### src/rtl/enc_pkg.sv
// Shared types and the word transform used by the enc pipeline stages.
// The transform works on a fixed wide vector so one function serves every DATA_W up to ENC_MAX_W.
package enc_pkg;

   typedef enum logic [1:0] {
      ENC_BYPASS   = 2'b00,
      ENC_XOR      = 2'b01,
      ENC_ROTL_XOR = 2'b10,
      ENC_XOR_ROTR = 2'b11
   } enc_mode_t;

   localparam int unsigned ENC_MAX_W = 64;
   localparam logic [ENC_MAX_W-1:0] ENC_MASK_DEFAULT = {(ENC_MAX_W/2){2'b10}};

   function automatic logic [ENC_MAX_W-1:0] enc_width_keep(input int unsigned width);
      logic [ENC_MAX_W-1:0] keep;
      if (width >= ENC_MAX_W) begin
         keep = {ENC_MAX_W{1'b1}};
      end else begin
         keep = (ENC_MAX_W'(1) << width) - ENC_MAX_W'(1);
      end
      return keep;
   endfunction

   // Rotates are confined to the low 'width' bits; bits above are forced to zero.
   function automatic logic [ENC_MAX_W-1:0] enc_rotl(
      input logic [ENC_MAX_W-1:0] value,
      input int unsigned          rot,
      input int unsigned          width
   );
      logic [ENC_MAX_W-1:0] keep;
      logic [ENC_MAX_W-1:0] v;
      keep = enc_width_keep(width);
      v    = value & keep;
      return ((v << rot) | (v >> (width - rot))) & keep;
   endfunction

   function automatic logic [ENC_MAX_W-1:0] enc_rotr(
      input logic [ENC_MAX_W-1:0] value,
      input int unsigned          rot,
      input int unsigned          width
   );
      logic [ENC_MAX_W-1:0] keep;
      logic [ENC_MAX_W-1:0] v;
      keep = enc_width_keep(width);
      v    = value & keep;
      return ((v >> rot) | (v << (width - rot))) & keep;
   endfunction

   function automatic logic [ENC_MAX_W-1:0] enc_apply(
      input logic [ENC_MAX_W-1:0] data,
      input logic [ENC_MAX_W-1:0] mask,
      input enc_mode_t            mode,
      input int unsigned          rot,
      input int unsigned          width
   );
      logic [ENC_MAX_W-1:0] keep;
      logic [ENC_MAX_W-1:0] result;
      keep = enc_width_keep(width);
      case (mode)
         ENC_BYPASS:   result = data & keep;
         ENC_XOR:      result = (data ^ mask) & keep;
         ENC_ROTL_XOR: result = (enc_rotl(data, rot, width) ^ mask) & keep;
         ENC_XOR_ROTR: result = enc_rotr(data ^ mask, rot, width);
         default:      result = data & keep;
      endcase
      return result;
   endfunction

endpackage

### src/rtl/enc_skid_buf.sv
// Two-entry skid buffer with a registered s_ready; the output register holds the head word.
// Generic over DATA_W so the earlier enc stages can reuse it unchanged.
module enc_skid_buf #(
   parameter int unsigned DATA_W = 16
) (
   input  logic              clk,
   input  logic              rst,
   input  logic              s_valid,
   output logic              s_ready,
   input  logic [DATA_W-1:0] s_data,
   output logic              m_valid,
   input  logic              m_ready,
   output logic [DATA_W-1:0] m_data
);

   logic              out_valid_q, out_valid_d;
   logic [DATA_W-1:0] out_data_q, out_data_d;
   logic              skid_valid_q, skid_valid_d;
   logic [DATA_W-1:0] skid_data_q, skid_data_d;
   logic              ready_q, ready_d;
   logic              accept;
   logic              deliver;

   assign accept  = s_valid & ready_q;
   assign deliver = out_valid_q & m_ready;

   // A full skid entry holds ready low, so a deliver that drains the skid never coincides with an accept.
   always_comb begin
      out_valid_d  = out_valid_q;
      out_data_d   = out_data_q;
      skid_valid_d = skid_valid_q;
      skid_data_d  = skid_data_q;
      if (deliver) begin
         if (skid_valid_q) begin
            out_data_d   = skid_data_q;
            skid_valid_d = 1'b0;
         end else if (accept) begin
            out_data_d = s_data;
         end else begin
            out_valid_d = 1'b0;
         end
      end else if (accept) begin
         if (!out_valid_q) begin
            out_valid_d = 1'b1;
            out_data_d  = s_data;
         end else begin
            skid_valid_d = 1'b1;
            skid_data_d  = s_data;
         end
      end
      ready_d = !skid_valid_d;
   end

   always_ff @(posedge clk) begin
      if (rst) begin
         out_valid_q  <= 1'b0;
         out_data_q   <= '0;
         skid_valid_q <= 1'b0;
         skid_data_q  <= '0;
         ready_q      <= 1'b0;
      end else begin
         out_valid_q  <= out_valid_d;
         out_data_q   <= out_data_d;
         skid_valid_q <= skid_valid_d;
         skid_data_q  <= skid_data_d;
         ready_q      <= ready_d;
      end
   end

   assign s_ready = ready_q;
   assign m_valid = out_valid_q;
   assign m_data  = out_data_q;

endmodule

### src/rtl/enc_mask_stage.sv
// Final enc pipeline stage: runtime-loadable XOR mask with optional rotate, skid-buffered
// handshake and a wrap-around count of delivered words.
module enc_mask_stage
   import enc_pkg::*;
#(
   parameter int unsigned          DATA_W   = 16,
   parameter logic [DATA_W-1:0]    MASK_RST = DATA_W'(ENC_MASK_DEFAULT),
   parameter int unsigned          ROT_AMT  = 3,
   parameter int unsigned          CNT_W    = 16
) (
   input  logic              clk,
   input  logic              rst,
   input  logic              s_valid,
   output logic              s_ready,
   input  logic [DATA_W-1:0] s_data,
   output logic              m_valid,
   input  logic              m_ready,
   output logic [DATA_W-1:0] m_data,
   input  logic [1:0]        mode,
   input  logic [DATA_W-1:0] mask_in,
   input  logic              mask_load,
   input  logic              cnt_clr,
   output logic [CNT_W-1:0]  word_cnt
);

   logic [DATA_W-1:0] mask_q;
   logic [DATA_W-1:0] xf_data;
   logic [CNT_W-1:0]  cnt_q;
   logic              deliver;

   // The word is transformed before it enters the buffer, so later mode or mask changes cannot touch it.
   assign xf_data = DATA_W'(enc_apply(ENC_MAX_W'(s_data), ENC_MAX_W'(mask_q),
                                      enc_mode_t'(mode), ROT_AMT, DATA_W));

   always_ff @(posedge clk) begin
      if (rst) begin
         mask_q <= MASK_RST;
      end else if (mask_load) begin
         mask_q <= mask_in;
      end
   end

   enc_skid_buf #(
      .DATA_W (DATA_W)
   ) u_skid (
      .clk     (clk),
      .rst     (rst),
      .s_valid (s_valid),
      .s_ready (s_ready),
      .s_data  (xf_data),
      .m_valid (m_valid),
      .m_ready (m_ready),
      .m_data  (m_data)
   );

   assign deliver = m_valid & m_ready;

   // Clear takes priority over a same-cycle deliver.
   always_ff @(posedge clk) begin
      if (rst) begin
         cnt_q <= '0;
      end else if (cnt_clr) begin
         cnt_q <= '0;
      end else if (deliver) begin
         cnt_q <= cnt_q + CNT_W'(1);
      end
   end

   assign word_cnt = cnt_q;

endmodule

### config.mk
export PLATFORM = asap7
export DESIGN_NAME = enc_mask_stage
export DESIGN_NICKNAME = d
export VERILOG_FILES = /design/src/rtl/enc_pkg.sv /design/src/rtl/enc_skid_buf.sv /design/src/rtl/enc_mask_stage.sv
export SDC_FILE = /design/constraint.sdc
export NUM_CORES = 1
export LEC_CHECK = 0
export ABC_AREA = 1
export BUFFER_PORTS_ARGS = -buffer_cell BUFx2_ASAP7_75t_R
export CAP_MARGIN = 30
export CORE_UTILIZATION = 30
export CORNER = TC
export CTS_BUF_LIST = BUFx4_ASAP7_75t_R BUFx8_ASAP7_75t_R
export DETAILED_ROUTE_END_ITERATION = 8
export PLACE_DENSITY_LB_ADDON = 0.1
export SLEW_MARGIN = 5
export SYNTH_ARGS = -nofsm -noshare
export SYNTH_HDL_FRONTEND = slang
export SYNTH_SLANG_ARGS = --single-unit
### constraint.sdc
# times in ps, capacitances in fF
create_clock -name clk -period 270 [get_ports clk]
set_clock_uncertainty 5 [all_clocks]
set_input_delay 54 -clock clk [delete_from_list [all_inputs] [get_ports clk]]
set_output_delay 54 -clock clk [all_outputs]
set_load 0.5 [all_outputs]
### asap7_excerpts/config.mk
# Some lines of asap7/config.mk
# The design's config.mk overrides what is set with ?=.
export DONT_USE_CELLS          = *x1p*_ASAP7* *xp*_ASAP7*
export DONT_USE_CELLS          += SDF* ICG*
export IO_PLACER_H             ?= M4
export IO_PLACER_V             ?= M5
export PLACE_DENSITY ?= 0.60
export MIN_ROUTING_LAYER       ?= M2
export MIN_CLK_ROUTING_LAYER   ?= M4
export MAX_ROUTING_LAYER       ?= M7
### asap7_excerpts/tech.lef
# Some lines of asap7/lef/asap7_tech_1x_201209.lef
LAYER M2
  TYPE ROUTING ;
  DIRECTION HORIZONTAL ;
  WIDTH 0.018 ;
  PITCH 0.045 0.036 ;
END M2
LAYER M3
  TYPE ROUTING ;
  DIRECTION VERTICAL ;
  PITCH 0.036 ;
  WIDTH 0.018 ;
END M3
LAYER M4
  TYPE ROUTING ;
  DIRECTION HORIZONTAL ;
  PITCH 0.048 ;
  WIDTH 0.024 ;
END M4
LAYER M5
  TYPE ROUTING ;
  DIRECTION VERTICAL ;
  PITCH 0.048 ;
  WIDTH 0.024 ;
END M5
LAYER M6
  TYPE ROUTING ;
  DIRECTION HORIZONTAL ;
  PITCH 0.064 ;
  WIDTH 0.032 ;
END M6
LAYER M7
  TYPE ROUTING ;
  DIRECTION VERTICAL ;
  PITCH 0.064 ;
  WIDTH 0.032 ;
  TYPE ROUTING ;
  DIRECTION VERTICAL ;
END M7
# Some lines of asap7/lef/asap7sc7p5t_28_R_1x_220121a.lef
SITE asap7sc7p5t
  CLASS CORE ;
  SIZE 0.054 BY 0.270 ;
END asap7sc7p5t
### asap7_excerpts/setRC.tcl
# Some lines of asap7/setRC.tcl
# Resistance in kohm and capacitance in fF, per um of wire. Final timing uses extracted values instead.
set_layer_rc -layer M2 -resistance 4.62311E-02 -capacitance 1.84542E-01
set_layer_rc -layer M3 -resistance 3.63251E-02 -capacitance 1.53955E-01
set_layer_rc -layer M4 -resistance 2.03083E-02 -capacitance 1.89434E-01
set_layer_rc -layer M5 -resistance 1.93005E-02 -capacitance 1.71593E-01
set_layer_rc -layer M6 -resistance 1.18619E-02 -capacitance 1.76146E-01
set_layer_rc -layer M7 -resistance 1.25311E-02 -capacitance 1.47030E-01
set_wire_rc -signal -resistance 3.23151E-02 -capacitance 1.73323E-01
set_wire_rc -clock -resistance 5.13971E-02 -capacitance 1.44549E-01
### asap7_excerpts/cells.lib
/* Parts of the Liberty data used for synthesis and timing (excerpt, values as in the source). It
   holds, for a selection of cell families, the type with the most total area after synthesis of the
   first run. It also covers part of the worst setup path after synthesis of the first run. Some of
   that path's arcs have their delay table, with only the index points near the path's slews and
   loads. Units and nominal conditions, the same in each file, are given once. Other cells,
   attributes and tables are omitted. */
/* asap7/lib/NLDM/asap7sc7p5t_AO_RVT_TT_nldm_211120.lib.gz */
library (asap7sc7p5t_AO_RVT_TT_nldm_211120) {
  delay_model : table_lookup;
  capacitive_load_unit (1,ff);
  leakage_power_unit : "1pW";
  time_unit : "1ps";
  voltage_unit : "1V";
  nom_temperature : 25;
  nom_voltage : 0.7;
  operating_conditions (PVT_0P7V_25C) {
    process : 1;
    temperature : 25;
    voltage : 0.7;
  }
  lu_table_template (delay_template_7x7_x1) {
    variable_1 : input_net_transition;
    variable_2 : total_output_net_capacitance;
  }
  cell (AO21x2_ASAP7_75t_R) {
    area : 0.10206;
    pin (Y) {
      direction : output;
      function : "(A1 * A2) + (B)";
      timing () {
        related_pin : "A1";
        timing_sense : positive_unate;
        timing_type : combinational;
        cell_fall (delay_template_7x7_x1) {
          index_1 ("20, 40, 80");
          index_2 ("1.44, 2.88, 5.76");
          values ( \
            "28.9825, 32.4551, 38.2093", \
            "35.1656, 38.66, 44.4161", \
            "44.5791, 48.2551, 54.2084" \
          );
        }
      }
    }
    pin (A1) {
      direction : input;
      capacitance : 0.556339;
    }
    pin (A2) {
      direction : input;
      capacitance : 0.5718;
    }
    pin (B) {
      direction : input;
      capacitance : 0.572446;
    }
  }
  cell (AOI21x1_ASAP7_75t_R) {
    area : 0.11664;
    leakage_power () {
      value : 126.959;
    }
    pin (Y) {
      direction : output;
      function : "(!A1 * !B) + (!A2 * !B)";
    }
    pin (A1) {
      direction : input;
      capacitance : 1.11252;
    }
    pin (A2) {
      direction : input;
      capacitance : 0.963289;
    }
    pin (B) {
      direction : input;
      capacitance : 1.13437;
    }
  }
}
/* asap7/lib/NLDM/asap7sc7p5t_OA_RVT_TT_nldm_211120.lib.gz */
library (asap7sc7p5t_OA_RVT_TT_nldm_211120) {
  cell (OAI21x1_ASAP7_75t_R) {
    area : 0.11664;
    leakage_power () {
      value : 140.085;
    }
    pin (Y) {
      direction : output;
      function : "(!A1 * !A2) + (!B)";
    }
    pin (A1) {
      direction : input;
      capacitance : 1.1124;
    }
    pin (A2) {
      direction : input;
      capacitance : 0.952497;
    }
    pin (B) {
      direction : input;
      capacitance : 1.25069;
    }
  }
}
/* asap7/lib/NLDM/asap7sc7p5t_SEQ_RVT_TT_nldm_220123.lib */
library (asap7sc7p5t_SEQ_RVT_TT_nldm_220123) {
  lu_table_template (delay_template_7x7) {
    variable_1 : input_net_transition;
    variable_2 : total_output_net_capacitance;
  }
  cell (DFFHQNx1_ASAP7_75t_R) {
    area : 0.2916;
    leakage_power () {
      value : 229.737;
    }
    pin (QN) {
      direction : output;
      function : "IQN";
      timing () {
        related_pin : "CLK";
        timing_sense : non_unate;
        timing_type : rising_edge;
        cell_rise (delay_template_7x7) {
          index_1 ("5, 10");
          index_2 ("1.44, 2.88, 5.76, 11.52");
          values ( \
            "51.7585, 59.6949, 73.0025, 96.6372", \
            "53.4897, 61.4278, 74.7336, 98.3684" \
          );
        }
      }
    }
    pin (CLK) {
      direction : input;
      capacitance : 0.474736;
    }
    pin (D) {
      direction : input;
      capacitance : 0.558822;
    }
    ff (IQN,IQNN) {
      clocked_on : "CLK";
      next_state : "!D";
    }
  }
}
/* asap7/lib/NLDM/asap7sc7p5t_SIMPLE_RVT_TT_nldm_211120.lib.gz */
library (asap7sc7p5t_SIMPLE_RVT_TT_nldm_211120) {
  lu_table_template (delay_template_7x7_x1) {
    variable_1 : input_net_transition;
    variable_2 : total_output_net_capacitance;
  }
  cell (NAND2x2_ASAP7_75t_R) {
    area : 0.1458;
    pin (Y) {
      direction : output;
      function : "(!A) + (!B)";
      timing () {
        related_pin : "B";
        timing_sense : negative_unate;
        timing_type : combinational;
        cell_rise (delay_template_7x7_x1) {
          index_1 ("10, 20, 40");
          index_2 ("2.88, 5.76, 11.52");
          values ( \
            "13.3457, 19.2224, 30.8196", \
            "16.9193, 22.8014, 34.3481", \
            "22.6464, 30.0821, 42.0118" \
          );
        }
      }
    }
    pin (A) {
      direction : input;
      capacitance : 1.92205;
    }
    pin (B) {
      direction : input;
      capacitance : 2.03952;
    }
  }
  cell (NOR2x2_ASAP7_75t_R) {
    area : 0.1458;
    pin (Y) {
      direction : output;
      function : "(!A * !B)";
      timing () {
        related_pin : "B";
        timing_sense : negative_unate;
        timing_type : combinational;
        cell_fall (delay_template_7x7_x1) {
          index_1 ("20, 40");
          index_2 ("2.88, 5.76");
          values ( \
            "14.945, 20.0166", \
            "19.7415, 26.3428" \
          );
        }
      }
    }
    pin (A) {
      direction : input;
      capacitance : 1.93079;
    }
    pin (B) {
      direction : input;
      capacitance : 2.05083;
    }
  }
  cell (XOR2x2_ASAP7_75t_R) {
    area : 0.16038;
    leakage_power () {
      value : 239.295;
    }
    pin (Y) {
      direction : output;
      function : "(A * !B) + (!A * B)";
    }
    pin (A) {
      direction : input;
      capacitance : 0.920837;
    }
    pin (B) {
      direction : input;
      capacitance : 0.972031;
    }
  }
}
Use of the excerpt's cells after synthesis of the first run
instances and area
  library cell                   count  area (um^2)
  DFFHQNx1                       67     19.537
  AOI21x1                        48     5.599
  OAI21x1                        44     5.132
  XOR2x2                         32     5.132
  NAND2x2                        6      0.875
  NOR2x2                         6      0.875
  AO21x2                         2      0.204
  types not in the excerpt (20)  261    21.987
  total                          466    59.341

Slew, load and delay along the worst setup path after synthesis of the first run
Ideal clock, no wire load.

start of the path
  kind = register to register
  launch clock arrival = 0.0 ps

arcs
  library cell  pins       edge in and out  input slew (ps)  load (fF)  arc delay (ps)
  DFFHQNx1      CLK -> QN  rise -> rise     0.0              4.44       65.2
  NOR2x2        A -> Y     rise -> fall     49.9             6.68       32.1
  NAND2x2       B -> Y     fall -> rise     35.8             3.37       22.7
  NOR2x2        B -> Y     rise -> fall     25.2             5.02       20.2
  NAND2x2       B -> Y     fall -> rise     25.6             6.24       25.8
  NOR2x2        B -> Y     rise -> fall     38.3             3.07       19.8
  AO21x2        A1 -> Y    fall -> fall     22.5             2.04       31.2
  NOR2x2        B -> Y     fall -> rise     13.8             0.56       8.9

at the end point
  arrival time = 225.9 ps
  required time = 245.9 ps
  path slack = 20.1 ps

==> results of run 1 <==
==> cell usage in the layout (no fill, tap or decap), drive strengths merged <==
cell type	instances
OA211	10
OR2	1
NAND2	27
XOR2	32
OR3	18
BUF	98
NOR3	1
AND2	3
NAND3	3
OAI21	44
DFFHQN	67
NOR2	60
AO21	58
INV	51
AOI21	48
AOI211	1
OA21	20
AND3	6
==> per-layer routing <==
metal	vias up	GRT usage, %
M2	2139	16.2
M5	0	2.47
M4	50	2.17
M7	-	0
M3	141	9.53
M1	1709	-
M6	0	0
==> metrics by stage <==
step           cell area (µm²)  hold slack, ps
2_1_floorplan             59.3            52.3
3_3_place_gp              67.4            54.3
3_5_place_dp              67.4            55.1
4_1_cts                   68.8            2.62
5_1_grt                   68.8           0.509
6_report                  68.8            4.92
==> area by class of cell <==
type | instances | area [µm²]
clock buffers | 10 | 1.02
clock inverters | 5 | 0.365
fillers | 956 | 124
inverters | 46 | 2.20
multi-input cells | 332 | 36.0
flip-flops and latches | 67 | 19.5
well taps | 102 | 2.97
repair buffers | 88 | 6.75
==> where the power goes <==
group          switching [W]  total (W)  internal, W
logic              0.0000752   0.000143    0.0000679
clock network       0.000109   0.000182    0.0000735
registers         0.00000955   0.000314     0.000305
total               0.000194   0.000640     0.000446
==> sequential cells by signal, indices dropped and copies added, names as in the netlist <==
register	cells
u_skid.skid_valid_q	1
u_skid.m_data	16
u_skid.s_ready	1
u_skid.m_valid	1
word_cnt	16
mask_q	16
u_skid.skid_data_q	16
==> cells by family (layout without fill, tap and decap cells) <==
group	count (synthesis)	in the layout	share of synthesized area, %
AOI/OAI and AO/OA	181	181	32.4
xor gates and xnor gates	32	32	8.65
buffers and inverters	67	149	6.44
DFF	67	67	32.9
and+or+nand+nor	119	119	19.6
==> tightest hold or removal path, stage by stage <==
cell	delay (ps)
BUFx2	16
AOI21x1	11
OAI21x1	8
==> worst max path at each step <==
stage / endpoint / depth (start not counted)
after global placement: word_cnt[11] / 9
after CTS: m_valid / 2
final: m_valid / 2
after floorplan: word_cnt[11] / 7
after detailed placement: word_cnt[13] / 9
after global routing: word_cnt[7] / 2
==> reports/qor.txt, run 1 <==
Crit. End Element = output pin
Via density = 6.21
Data required, critical path = 211 ps
post-synthesis sequential area ratio = 32.9%
Die Ht = 16.1 µm
wire length on M4 = 82 µm
Period minus WS final = 250 ps
Area Overhead vs Synth = 16.0%
Worst slew margin = 59.8%
worst hold path endpoint = mask_q[1]
max_cap viols = 0
Synth Net Count = 506
Initial DRC Count = 74
Port Buffers = 73
CP Buf/Inv Count = 2
Tightest Hold Check Type = in2reg
Distinct cells, synth = 27
Setup WS pre-CTS = 7.90 ps
share of cells above drive strength 1 = 35.0%
io pins = 74
WL/cell = 1.93 µm
worst skew pair latency = 64 ps
chip width = 16.1 µm
Tightest Pin Transition = 129 ps
synth cell count leaders = DFFHQNx1 (67), AO21x1 (56), NOR2x1 (54)
# nets final = 584
max layer used = M5
largest fanout on the critical path = 4
Setup Buffers After CTS = 0
clock sink total = 67
# rows = 51
WP data arrival = 191 ps
drt drc = 0
vias in the first global route = 3785
Hold Startpoint = mask_in[1]
hold buffer count at CTS = 0
largest net degree at the start of global routing = 33
Final ANT Viol Nets = 0
RSZ-0062 raised after global routing = false
Crit. Startpoint = u_skid.m_valid
r2r setup slk = 24 ps
first-pass GRT wire length = 2000 µm
Leak = 58.2 nW
ys flop type = DFFHQNx1
reg2reg path depth = 7
max incr delay on CP = 72 ps
synth warn = 1
DR pass1 iterations = 3
Placed Cells = 635
WL final = 1260 µm
M2 Wirelength = 628 µm
register bit total from synthesis = 67
Reg clk slew, reported paths = 23 ps
remaining global-route overflow = 0
Max Buffers Root-to-Sink = 2
Synth top area share = 32.9%
critical path class = reg2out
Max Slew Vio Count = 0
Avg Inst Size Synth = 0.127 µm²
cells after synthesis = 466
r2r endpoint = word_cnt[13]
TritonCTS clock tree = built
final core area utilization = 35.7%
worst path cell trace = INVx1 > BUFx2
hold-critical path depth = 3
synthesized area = 59.3 µm²
Max rail drop VDD = 0.00199 V
dpl hpwl = 1000 µm
final cell count without fillers = 650
status = complete, no violations
Fmax = 4000 MHz
H-Tree Depth = 3
final setup TNS = 0 ps
final critical-path share of the clock period = 92.6%
Post-CTS Resized = 0
endpoints failing setup = 0
PwrDens = 9290 nW/µm²
cell taking the most area after synthesis = DFFHQNx1
R2R Path Start = u_skid.m_valid
Setup crit start kind = flop
Starting Density = 30.8%
n_diodes = 0
Num CTS Buffers = 9
GRT Util Overall = 6.12%
Synth async-reset ratio = 0%
detailed-route via count = 4039
Pwr Total = 0.000640 W
M3 routed WL = 495 µm
ranking of synthesized cells by area = DFFHQNx1 (33%), AOI21x1 (9.4%), OAI21x1 (8.6%)
die area = 258 µm²
cell at the slowest stage of the critical path = DFFHQNx1
global placer's final weighted congestion = 0.563
most common cell in the synthesized netlist = DFFHQNx1
CP top delay family = flip-flops
clk root buf = BUFx4
setup ws final = 20.0 ps
core area = 193 µm²
Final Hold Viols = 0
Power figures use the tool's default switching activity.
==> run 2, diff against run 1 <==
RECOVER_POWER = 50   (was unset)
==> reports/qor.txt, run 2 (same netlist as run 1, synthesis figures left out) <==
status = complete, no violations
Post-CTS Resized = 0
Setup crit start kind = flop
critical path class = reg2reg
cell at the slowest stage of the critical path = DFFHQNx1
Switching Power = 0.000193 W
WL final = 1260 µm
Period minus WS final = 254 ps
hold buffer count at CTS = 0
Max Slew Vio Count = 0
Crit. End Element = flop
leading cell type in the layout, fill and taps excluded = BUFx2
chip width = 16.1 µm
Initial DRC Count = 74
Min Hold Slack = 4.92 ps
DR pass1 iterations = 3
sequential share of power = 49.1%
# nets final = 584
Sw Ratio = 30.3%
Data required, critical path = 317 ps
TritonCTS clock tree = built
# rows = 51
Tightest Pin Transition = 129 ps
Pwr Total = 0.000639 W
share of cells above drive strength 1 = 34.7%
Via density = 6.21
drt drc = 0
final setup TNS = 0 ps
max incr delay on CP = 73 ps
PwrDens = 9300 nW/µm²
Max rail drop VDD = 0.00199 V
largest fanout on the critical path = 7
Reg clk slew, reported paths = 23 ps
Worst slew margin = 59.7%
H-Tree Depth = 3
Port Buffers = 73
WL/cell = 1.93 µm
Die Ht = 16.1 µm
CP top delay family = simple AND/OR/NAND/NOR gates
GRT Util Overall = 6.12%
Comb pwr share = 22.4%
Leak = 58.0 nW
vias in the first global route = 3785
Final Hold Viols = 0
Setup Buffers After CTS = 0
die area = 258 µm²
Fillers = 958
dpl hpwl = 1000 µm
WP data arrival = 301 ps
final critical-path share of the clock period = 93.9%
clock sink total = 67
io pins = 74
Pint = 0.000446 W
detailed-route via count = 4035
first-pass GRT wire length = 2000 µm
global placer's final weighted congestion = 0.563
r2r setup slk = 16 ps
Starting Density = 30.8%
worst skew pair latency = 64 ps
CP Buf/Inv Count = 0
max_cap viols = 0
remaining global-route overflow = 0
Num CTS Buffers = 9
RSZ-0062 raised after global routing = false
Area Overhead vs Synth = 15.8%
Final ANT Viol Nets = 0
worst path cell trace = NOR2x2 > NAND2x1 > NOR2x2 > NAND2x2 > NOR2x2 > AO21x2 > NOR2x2
Max Buffers Root-to-Sink = 2
Fmax = 3940 MHz
largest net degree at the start of global routing = 33
n_diodes = 0
core area = 193 µm²
Clock power frac = 28.5%
most frequent cells in the layout = BUFx2 (75), DFFHQNx1 (67), AO21x1 (56)
Tightest Hold Check Type = in2reg
most used cell, CP = NOR2x2
endpoints failing setup = 0
clk root buf = BUFx4
run 2: final timing paths:
check	from	endpoint	cells past startpoint
setup reg to reg	u_skid.m_valid	word_cnt[13]	7
hold / removal	mask_in[1]	mask_q[1]	3
hold reg to reg	mask_q[15]	mask_q[15]	1
setup / recovery	u_skid.m_valid	word_cnt[13]	7
run 2: metal layers:
metal	GRT usage [%]	routed length, µm	vias up
M6	0	0	0
M2	16.2	629	2137
M5	2.47	50	0
M1	-	-	1709
M7	0	0	-
M4	2.17	81	50
M3	9.53	495	139
run 2: through the flow:
step	worst slack [ps]	cells	area, µm²	utilization, %
floorplan	20.1	466	59.3	-
global placement	12.3	635	67.4	35.0
detailed placement	7.90	635	67.4	35.0
CTS	16.2	650	68.8	35.7
global route	5.00	650	68.7	35.7
finish	16.4	650	68.7	35.7
run 2: power by group through the flow:
stage	Sequential (W)	Clock, W	Combinational, W
2_1_floorplan	0.000325	0	0.000113
4_1_cts	0.000314	0.000187	0.000145
3_5_place_dp	0.000326	0	0.000145
3_3_place_gp	0.000326	0	0.000144
6_report	0.000314	0.000182	0.000143
5_1_grt	0.000315	0.000198	0.000151
run 2: layout make-up:
type / count / area (µm²) / area share, %
clock buffer: 10 / 1.02 / 1.48
clock inverter: 5 / 0.365 / 0.530
inverter: 46 / 2.19 / 3.18
multi-input combinational: 332 / 35.9 / 52.3
sequential: 67 / 19.5 / 28.4
tap: 102 / 2.97 / 4.33
timing repair buffer: 88 / 6.72 / 9.78
run 2: worst min-delay path, cell delays in order:
cell and delay (ps):
BUFx2 16, AOI21x1 11, OAI21x1 8
==> run 3, diff against run 2 <==
clock period = 310 ps   (was 270 ps; I/O delays follow)
==> reports/qor.txt, run 3 (same netlist as run 1, synthesis figures left out) <==
status = complete, no violations
WL final = 1250 µm
Starting Density = 30.8%
Final Hold Viols = 0
Setup Buffers After CTS = 0
Fillers = 993
clk root buf = BUFx4
Die Ht = 16.1 µm
RSZ-0062 raised after global routing = false
GRT Util Overall = 6.10%
Reg clk slew, reported paths = 22 ps
Fmax = 3630 MHz
TritonCTS clock tree = built
drt drc = 0
Area Overhead vs Synth = 15.1%
endpoints failing setup = 0
Num CTS Buffers = 9
vias in the first global route = 3771
r2r setup slk = 34 ps
Max rail drop VDD = 0.00193 V
hold buffer count at CTS = 0
Hold Startpoint = mask_in[1]
Tightest Hold Check Type = in2reg
final instance area = 68.3 µm²
critical path class = reg2reg
Period minus WS final = 276 ps
Setup WS pre-CTS = 25.5 ps
clock sink total = 67
worst skew pair latency = 63 ps
dpl hpwl = 990 µm
chip width = 16.1 µm
detailed-route via count = 4053
final core area utilization = 35.5%
die area = 258 µm²
Via density = 6.30
Port Buffers = 73
H-Tree Depth = 3
WP data arrival = 323 ps
most frequent cells in the layout = BUFx2 (74), DFFHQNx1 (67), AO21x1 (56)
remaining global-route overflow = 0
WL/cell = 1.94 µm
reg2reg path depth = 7
setup ws final = 34.2 ps
n_diodes = 0
R2R Path Start = u_skid.m_valid
r2r endpoint = word_cnt[11]
max_cap viols = 0
Crit. End Element = flop
final critical-path share of the clock period = 89.0%
share of cells above drive strength 1 = 33.8%
Setup crit start kind = flop
Post-CTS Resized = 0
Min Hold Slack = 14.4 ps
leading cell type in the layout, fill and taps excluded = BUFx2
# rows = 51
Max Buffers Root-to-Sink = 2
DR pass1 iterations = 4
Data required, critical path = 357 ps
Max Slew Vio Count = 0
final setup TNS = 0 ps
core area = 193 µm²
Worst slew margin = 44.3%
worst hold path endpoint = mask_q[1]
PwrDens = 8410 nW/µm²
largest fanout on the critical path = 7
global placer's final weighted congestion = 0.557
Final ANT Viol Nets = 0
dpl cell area = 66.7 µm²
Tightest Pin Transition = 178 ps
hold-critical path depth = 3
# nets final = 576
first-pass GRT wire length = 1990 µm
io pins = 74
Initial DRC Count = 66
largest net degree at the start of global routing = 43
Leak = 57.3 nW
==> run 3: per-layer routing <==
metal	share of wire, %	routed length (µm)	GRT usage (%)	up-vias
M7	0	0	0	-
M6	0	0	0	0
M5	3.9	48	2.36	0
M4	6.7	83	2.05	48
M3	39	491	9.49	160
M2	50	622	16.3	2151
M1	-	-	-	1694
==> run 3: critical path, cell delays in order, from the launching register on <==
cell and delay, ps:
DFFHQNx1 69, NOR2x1 45, NAND2x2 29, NOR2x2 23, NAND2x2 28, NOR2x2 22, AO21x2 32, NOR2x2 9
==> run 3: through the flow <==
step / power, W / cells
finish: 0.000575 / 643
global route: 0.000597 / 643
CTS: 0.000582 / 643
detailed placement: 0.000409 / 627
global placement: 0.000408 / 627
floorplan: 0.000382 / 466
==> run 3: area by class of cell <==
cell class	instances	area [µm²]	area share, %
clock buffer	12	1.37	2.01
clock inverter	4	0.292	0.427
inverter	46	2.19	3.20
multi-input combinational	332	35.9	52.6
sequential	67	19.5	28.6
tap	102	2.97	4.35
timing repair buffer	80	6.04	8.83
==> run 3: worst max path at each step <==
stage,from,endpoint,slack (ps),cells after the start
global placement,m_ready,word_cnt[11],29,9
CTS,u_skid.m_valid,word_cnt[11],46,7
finish,u_skid.m_valid,word_cnt[11],34,7
detailed placement,m_ready,word_cnt[13],26,9
floorplan,u_skid.m_valid,word_cnt[11],60,7
global route,u_skid.m_valid,word_cnt[11],20,7
==> run 3: power breakdown <==
| group | internal, W | total, W | leakage (nW) | switching (W) |
|---|---|---|---|---|
| combinational | 0.0000579 | 0.000123 | 40.5 | 0.0000649 |
| clock | 0.0000838 | 0.000179 | 1.98 | 0.0000949 |
| sequential | 0.000265 | 0.000273 | 14.8 | 0.00000817 |
| total | 0.000407 | 0.000575 | 57.3 | 0.000168 |
